**config.mk**
```make
export PLATFORM = ihp-sg13g2
export DESIGN_NAME = program_loader
export DESIGN_NICKNAME = d
export VERILOG_FILES = /design/src/rtl/program_loader.sv
export SDC_FILE = /design/constraint.sdc
export NUM_CORES = 1
export LEC_CHECK = 0
export BUFFER_PORTS_ARGS = -buffer_cell sg13g2_buf_2
export CAP_MARGIN = 20
export CORE_MARGIN = 35
export CORE_UTILIZATION = 30
export CTS_CLUSTER_SIZE = 8
export DETAILED_ROUTE_END_ITERATION = 12
export HOLD_SLACK_MARGIN = 0.12
export REMOVE_ABC_BUFFERS = 1
export SETUP_SLACK_MARGIN = 0.4
export SLEW_MARGIN = 20
export SYNTH_ARGS = -nofsm -noshare
export SYNTH_HDL_FRONTEND = slang
export SYNTH_SLANG_ARGS = --single-unit
export TNS_END_PERCENT = 20
```
**constraint.sdc**
```tcl
create_clock -name CLK -period 1.35 [get_ports CLK]
set_input_delay 0.0675 -clock CLK [delete_from_list [all_inputs] [get_ports CLK]]
set_output_delay 0.0675 -clock CLK [all_outputs]
set_load 0.01 [all_outputs]
```
**src/rtl/program_loader.sv**
```systemverilog
// Serial nibble loader: assembles instruction words from a nibble stream
// and writes them into instruction memory while holding the CPU.
module program_loader #(
  parameter int NIBS   = 4,
  parameter int ADDR_W = 4
) (
  input  logic                CLK,
  input  logic                RESET,
  input  logic                Start,
  input  logic [ADDR_W-1:0]   Count,
  input  logic                Abort,
  input  logic [3:0]          NibIn,
  input  logic                NibValid,
  output logic                NibReady,
  output logic                IMemWE,
  output logic [ADDR_W-1:0]   IMemAddr,
  output logic [4*NIBS-1:0]   IMemData,
  output logic                CpuHold,
  output logic                Done
);

  localparam int DW = 4 * NIBS;
  localparam int NW = $clog2(NIBS + 1);
  localparam int WW = ADDR_W + 1;
  localparam logic [NW-1:0] NLAST = NW'(NIBS - 1);
  localparam logic [WW-1:0] FULL = WW'(1) << ADDR_W;

  typedef enum logic [1:0] {
    IDLE,
    COLLECT,
    WRITE,
    DONE
  } state_t;

  state_t            st;
  state_t            nxt;
  logic [ADDR_W-1:0] addr;
  logic [ADDR_W-1:0] cnt_lat;
  logic [NW-1:0]     nib_cnt;
  logic [WW-1:0]     word_cnt;
  logic [DW-1:0]     shreg;
  logic [WW-1:0]     target;
  logic              accept;
  logic              last_nib;
  logic              last_word;

  // A latched Count of zero means a full memory image.
  assign target    = (cnt_lat == '0) ? FULL : {1'b0, cnt_lat};
  assign accept    = (st == COLLECT) && NibValid;
  assign last_nib  = (nib_cnt == NLAST);
  assign last_word = (word_cnt == target);

  always_comb begin
    nxt = st;
    unique case (st)
      IDLE: begin
        if (Start && !Abort) nxt = COLLECT;
      end
      COLLECT: begin
        if (Abort) nxt = IDLE;
        else if (accept && last_nib) nxt = WRITE;
      end
      WRITE: begin
        if (Abort) nxt = IDLE;
        else if (last_word) nxt = DONE;
        else nxt = COLLECT;
      end
      DONE: nxt = IDLE;
      default: nxt = IDLE;
    endcase
  end

  always_ff @(posedge CLK) begin
    if (RESET) begin
      st       <= IDLE;
      addr     <= '0;
      cnt_lat  <= '0;
      nib_cnt  <= '0;
      word_cnt <= '0;
      shreg    <= '0;
    end else begin
      st <= nxt;
      unique case (st)
        IDLE: begin
          if (Start && !Abort) begin
            cnt_lat  <= Count;
            addr     <= '0;
            nib_cnt  <= '0;
            word_cnt <= '0;
            shreg    <= '0;
          end
        end
        COLLECT: begin
          if (accept && !Abort) begin
            shreg   <= (shreg << 4) | DW'(NibIn);
            nib_cnt <= nib_cnt + NW'(1);
            if (last_nib) word_cnt <= word_cnt + WW'(1);
          end
        end
        WRITE: begin
          if (!Abort && !last_word) begin
            addr    <= addr + ADDR_W'(1);
            nib_cnt <= '0;
          end
        end
        default: ;
      endcase
    end
  end

  assign NibReady = (st == COLLECT);
  assign IMemWE   = (st == WRITE);
  assign CpuHold  = (st != IDLE);
  assign Done     = (st == DONE);
  assign IMemAddr = addr;
  assign IMemData = shreg;

endmodule

```
==> impl_metrics.json, run 1 <==
{
  "outcome": "completed",
  "rsz0062_at_grt": "true",
  "rows": 26,
  "synth_ff_type": "dfrbpq_1",
  "timing.rr.end": "IMemAddr[1]",
  "io_pins": 37,
  "wl_metal2_mm": 3.746,
  "drv_fanout": 0,
  "rrSetupSlack_ps": 250,
  "antenna_found_initial": 0,
  "dieArea_um2": 30010,
  "seq_area_um2": 1680,
  "yosysTopAreaCellShare_pct": 52.10,
  "cp-start-kind": "register",
  "vdd_drop_max_uv": 8006,
  "tap_cells": 0,
  "p_per_area_nw_per_um2": 488.8,
  "ys_seq_elements": 34,
  "skew_ps": 6.600,
  "hpwl_mm": 5.017,
  "min_path_type": "input pin to register",
  "fin_total_pwr_mw": 2.045,
  "grt_pass1_vias": 1591,
  "clock_latency_ps": 220,
  "syn_area_um2": 3197,
  "arrival_ps": 1200,
  "r2r_cells": 6,
  "final_antenna_net_count": 0,
  "fmax_ghz": 0.9121,
  "yosys_warnings": 1,
  "period_minus_slack_ps": 1096,
  "yosys.area.top_type": "dfrbpq_1",
  "min_delay_path_depth": 4,
  "via_count": 1526,
  "root_buffer": "buf_4",
  "ys_seq_area_share_pct": 52.10,
  "post-route-period-util_pct": 81.21,
  "coreArea_um2": 10100,
  "critPathKind": "register to register",
  "avgSynthCellArea_um2": 16.07,
  "startpoint": "word_cnt[2]",
  "netlist_instances": 199,
  "grt_overflow": 0,
  "grt_first_pass_wirelength_mm": 10.12,
  "clock_sinks": 34,
  "multi_input_area_um2": 1417,
  "synth_common_cells": "nand2_1 (51), dfrbpq_1 (34), a21oi_1 (26), nor2_1 (12)",
  "hp-start": "NibValid",
  "fill_cells": 665,
  "routed_wl_mm": 6.533,
  "drv_slew": 0,
  "critical-path-max-stage-delay_ps": 200,
  "place_congestion": 0.4897,
  "drt-pass1-iter-count": 4,
  "nNetsFinal": 308,
  "dieHeight_um": 173.2,
  "cap_violations": 0,
  "synth.distinct_cells": 30,
  "die_width_um": 173.2,
  "holdPathEnd": "nib_cnt[0]",
  "gr-usage-all-layers_pct": 2.968,
  "wl_metal4_um": 134,
  "cp-end-kind": "register",
  "clockBufferDepth": 2,
  "synth_top_cells_by_area": "dfrbpq_1 (52%), nand2_1 (12%), a21oi_1 (7.4%)",
  "vias_per_cell": 5.104,
  "crit_fanout": 4,
  "clk_pin_slew_worst_paths_ps": 40,
  "max_slew_margin_pct": 88.54,
  "cp_cell_sequence": "xor2_1 > nor4_2 > buf_1 > a21oi_1 > nand2_1 > mux2_1",
  "diodes": 0,
  "h-tree-depth": 3,
  "r2r_start": "word_cnt[2]",
  "hold_viol": 0,
  "area_growth_pct": 30.87,
  "cts_tree": "done",
  "numCtsBuffers": 9,
  "cp_slowest_cell": "dfrbpq_2",
  "initial_core_util_pct": 31.67,
  "leakage_nw": 381.5,
  "drive_above_1_share_pct": 23.75,
  "metal3_length_mm": 2.648,
  "crit_required_ps": 1460,
  "finalSetupViolations": 0,
  "crit_family": "simple AND/OR/NAND/NOR gates",
  "tightest_slew_ps": 287.4,
  "grt_max_degree": 9,
  "avgRoutedWirePerCell_um": 21.85,
  "drtIter0Drc": 68,
  "finalSetupTns_ps": 0,
  "placement.io_buffers": 36,
  "cp_num_buf_inv": 1,
  "drc": 0,
  "yosysMostFrequentCell": "nand2_1"
}
==> state kept, by name, summed over array words and instances, names as in the netlist <==
signal	flops
word_cnt	5
cnt_lat	4
st	2
IMemData	16
IMemAddr	4
nib_cnt	3
==> logic make-up (layout without fill, tap and decap cells) <==
family	after synthesis	after routing	synth area share (%)
AOI/OAI and AO/OA	37	37	11.12
xor gates and xnor gates	8	8	3.632
and+or+nand+nor	96	96	25.71
DFF	34	34	52.10
muxes	6	6	3.462
buffers and inverters	17	84	3.746
other	1	34	0.2270
==> per-stage QoR <==
step / utilization [%] / instance area [um^2] / worst slack (ps) / hold slack, ps / instances
after floorplan: - / 3355 / 297.6 / 120.2 / 222
after global placement: 37.13 / 3749 / 163.7 / 243.8 / 267
after detailed placement: 37.13 / 3749 / 156.0 / 248.1 / 267
after CTS: 41.28 / 4168 / 267.8 / 157.9 / 298
after global routing: 41.45 / 4184 / 201.5 / 124.7 / 299
final: 41.45 / 4184 / 253.7 / 137.3 / 299
==> cell usage in the layout (no fill, tap or decap), drive strengths merged <==
master	Yosys	routed
nor2b	3	3
xor2	6	6
dlygate4sd3	0	10
nand2	51	51
and2	5	5
tiehi	1	34
mux2	6	6
nor3	4	4
dfrbpq	34	34
nand2b	7	7
a21o	3	3
o21ai	5	5
a21oi	26	26
nor2	13	13
a221oi	1	1
inv	7	13
xnor2	2	2
buf	10	61
or3	1	1
and4	1	1
or4	3	3
or2	2	2
nor4	2	2
nand4	1	1
a22oi	2	2
nand3	3	3
==> worst max path at each step <==
| stage | end | slack, ps | depth (start not counted) |
|---|---|---|---|
| finish | IMemAddr[1] | 250 | 6 |
| global route | nib_cnt[2] | 200 | 5 |
| CTS | IMemAddr[0] | 270 | 5 |
| detailed placement | IMemData[2] | 160 | 5 |
| global placement | IMemData[0] | 160 | 5 |
| floorplan | IMemData[0] | 300 | 4 |
==> area by class of cell <==
class                           instances  share of cell area (%)
Sequential cell                        34                   40.16
Multi-Input combinational cell        147                   33.87
Timing Repair Buffer                   62                   15.22
Tie cell                               34                   5.898
Clock buffer                            9                   3.122
Inverter                                7                  0.9540
Clock inverter                          6                  0.7806
==> report_power, final <==
part	total, mW	internal, mW	switching, mW
clock network	0.508	0.257	0.250
registers	1.39	1.38	0.00751
logic	0.151	0.0717	0.0797
total	2.05	1.71	0.337
==> layer usage <==
layer   part of all wire (%)  up-vias  GRT usage (%)
Metal2                    57      660          7.561
Metal1                     -      846              -
Metal4                   2.1        2              0
Metal5                 0.061        -              0
Metal3                    41       18          4.621
==> worst min-delay path: cells and delay by family <==
kind	cells	cell delay, ps
compound gates	1	40
buf+inv	1	70
simple gates	2	130
==> timing repair <==
item,CTS,global route
setup buffers,6,1
hold endpoints to repair,11,0
pin swaps,5,2
hold buffers,10,0
endpoints found under the setup margin,31,33
gates resized for setup,14,4
No activity file was read; power rests on OpenSTA's default activity.
==> run 2: changes to the inputs <==
--- a/config.mk
+++ b/config.mk
@@ -5,6 +5,7 @@
 export SDC_FILE = /design/constraint.sdc
 export NUM_CORES = 1
 export LEC_CHECK = 0
+export ABC_AREA = 1
 export BUFFER_PORTS_ARGS = -buffer_cell sg13g2_buf_2
 export CAP_MARGIN = 20
 export CORE_MARGIN = 35
==> constraint.sdc (replaced) <==
create_clock -name CLK -period 0.92 [get_ports CLK]
set_input_delay 0.046 -clock CLK [delete_from_list [all_inputs] [get_ports CLK]]
set_output_delay 0.046 -clock CLK [all_outputs]
set_load 0.01 [all_outputs]
==> impl_metrics.json, run 2 <==
{
  "yosysMostFrequentCell": "nor2_1",
  "dieHeight_um": 173.4,
  "cp_slowest_cell": "dfrbpq_2",
  "io_pins": 37,
  "finalSetupViolations": 31,
  "final_cells": 375,
  "rsz0062_at_grt": "true",
  "cp_cell_sequence": "xnor2_1 > nand2_1 > nor2_2 > nand2_2 > nand2_2 > nand2_2 > nand3_1 > nand2_1 > a21oi_1",
  "grt_max_degree": 9,
  "vdd_drop_max_uv": 14520,
  "synth_common_cells": "nor2_1 (59), dfrbpq_1 (34), inv_1 (22), nand2_1 (22), nor3_1 (20)",
  "arrival_ps": 1140,
  "r2r_start": "cnt_lat[3]",
  "grt_overflow": 0,
  "critical-path-max-stage-delay_ps": 200,
  "tightest_slew_ps": 177.4,
  "tap_cells": 0,
  "skew_ps": 4.049,
  "crit_required_ps": 1030,
  "drv_fanout": 0,
  "final_antenna_net_count": 0,
  "min_path_type": "input pin to register",
  "preCtsSetupSlack_ps": -160.4,
  "drc": 0,
  "largest_reg_flops": 16,
  "dieArea_um2": 30070,
  "r2r_cells": 9,
  "coreArea_um2": 10140,
  "hpwl_mm": 5.513,
  "gr-usage-all-layers_pct": 3.290,
  "rows": 26,
  "synth_ff_type": "dfrbpq_1",
  "final_cell_mix": "buf_1 (52), buf_2 (41), nor2_1 (38)",
  "clk_pin_slew_worst_paths_ps": 40,
  "rrSetupSlack_ps": -120,
  "fmax_ghz": 0.9623,
  "ys_seq_area_share_pct": 51.92,
  "via_count": 1726,
  "max_slew_margin_pct": 92.92,
  "drt-pass1-iter-count": 4,
  "synth.distinct_cells": 23,
  "holdPathEnd": "IMemData[9]",
  "leakage_nw": 350.7,
  "syn_area_um2": 3208,
  "violations": "setup timing",
  "wl_metal4_um": 41,
  "cp-end-kind": "register",
  "yosysTopAreaCellShare_pct": 51.92,
  "h-tree-depth": 3,
  "grt_pass1_vias": 1784,
  "root_buffer": "buf_4",
  "vias_per_cell": 4.603,
  "placement.io_buffers": 36,
  "antenna_found_initial": 0,
  "yosys_warnings": 1,
  "die_width_um": 173.4,
  "ys_seq_elements": 34,
  "synth_top_cells_by_area": "dfrbpq_1 (52%), nor2_1 (13%), nor3_1 (5.7%)",
  "crit_family": "simple AND/OR/NAND/NOR gates",
  "fin_total_pwr_mw": 4.065,
  "avgSynthCellArea_um2": 14.52,
  "metal3_length_mm": 3.039,
  "clock_latency_ps": 230,
  "cp_num_buf_inv": 0,
  "period_minus_slack_ps": 1039,
  "diodes": 0,
  "nNetsFinal": 384,
  "place_congestion": 0.5047,
  "post-route-period-util_pct": 113.0,
  "dp_cells": 335,
  "cp-start-kind": "register",
  "cap_violations": 0,
  "area_growth_pct": 53.73,
  "wl_metal2_mm": 4.159,
  "cts_hold_buf": 9,
  "drv_slew": 0,
  "min_delay_path_depth": 4,
  "crit_fanout": 8,
  "routed_wl_mm": 7.240,
  "layout_commonest_cell": "buf_1",
  "timing.rr.end": "IMemAddr[3]",
  "cts_tree": "done",
  "hold_viol": 0,
  "hp-start": "RESET",
  "clockBufferDepth": 2,
  "drtIter0Drc": 69,
  "drive_above_1_share_pct": 37.07,
  "outcome": "finished, violations left",
  "clock_sinks": 34,
  "layout_setup_ws_ps": -119.2,
  "netlist_instances": 221,
  "path_common_cell": "nand2_2",
  "critPathKind": "register to register",
  "grt_first_pass_wirelength_mm": 11.14,
  "yosys.area.top_type": "dfrbpq_1",
  "initial_core_util_pct": 31.63,
  "numCtsBuffers": 9,
  "p_per_area_nw_per_um2": 824.4,
  "avgRoutedWirePerCell_um": 19.31
}
==> run 2: cell count changes in the layout (fill, tap and decap cells not counted), sizes merged, moves of 16 or more <==
cell and delta:
a21oi -16, buf +50, nor3 +17, nor2 +48, inv +18, nand2 -25
==> run 2: cell families after synthesis <==
group,after synthesis,synth area share [%]
simple gates,132,34.16
flops,34,51.92
buf+inv,30,6.052
compound gates,20,5.826
xor+xnor,4,1.810
other cells,1,0.2262
==> run 2: how the worst max path moves through the flow <==
stage | slack, ps | from | to | cells past startpoint
2_1_floorplan | -250 | st[0] | word_cnt[4] | 7
3_3_place_gp | -140 | cnt_lat[3] | IMemAddr[1] | 11
3_5_place_dp | -160 | cnt_lat[3] | nib_cnt[0] | 11
4_1_cts | -100 | word_cnt[0] | IMemAddr[2] | 10
5_1_grt | -230 | cnt_lat[3] | IMemAddr[1] | 10
6_report | -120 | cnt_lat[3] | IMemAddr[3] | 9
==> run 2: final cells by class <==
type	instances	area, um^2
clock buffers	9	130.6
multi-input cells	156	1522
clock inverters	6	32.66
fillers	624	5211
repair buffers	111	1130
flip-flops and latches	34	1709
inverters	25	159.7
tie cells	34	246.8
==> run 2: metal layers <==
| metal | track usage (%) | share of wire (%) | vias up |
|---|---|---|---|
| Metal1 | - | - | 1003 |
| Metal2 | 8.280 | 57 | 709 |
| Metal3 | 5.199 | 42 | 14 |
| Metal4 | 0 | 0.57 | 0 |
| Metal5 | 0 | 0 | - |
==> run 2: per-stage QoR <==
step,setup TNS (ps),cell area (um^2),hold slack [ps],utilization [%]
6_report,-2322,4932,77.09,48.62
5_1_grt,-4953,4932,76.59,48.62
4_1_cts,-2226,4645,78.02,45.80
3_5_place_dp,-1992,4110,223.8,40.52
3_3_place_gp,-1540,4110,219.7,40.52
2_1_floorplan,-2853,3406,98.72,-
==> run 2: tightest hold or removal path: stages <==
cell and delay (ps):
buf_2 60, inv_1 50, nand2_2 70, nor3_1 40
==> run 2: report_power, final <==
part | switching (mW) | total (mW) | internal (mW)
sequential | 0.0745 | 2.31 | 2.24
clock | 0.368 | 0.746 | 0.377
combinational | 0.509 | 1.01 | 0.499
==> run 2: what timing repair did <==
action | CTS | global route
setup buffers | 10 | 6
resized for setup | 41 | 46
setup endpoints to repair | 58 | 58
pin swaps | 9 | 27
hold endpoints to repair | 12 | 3
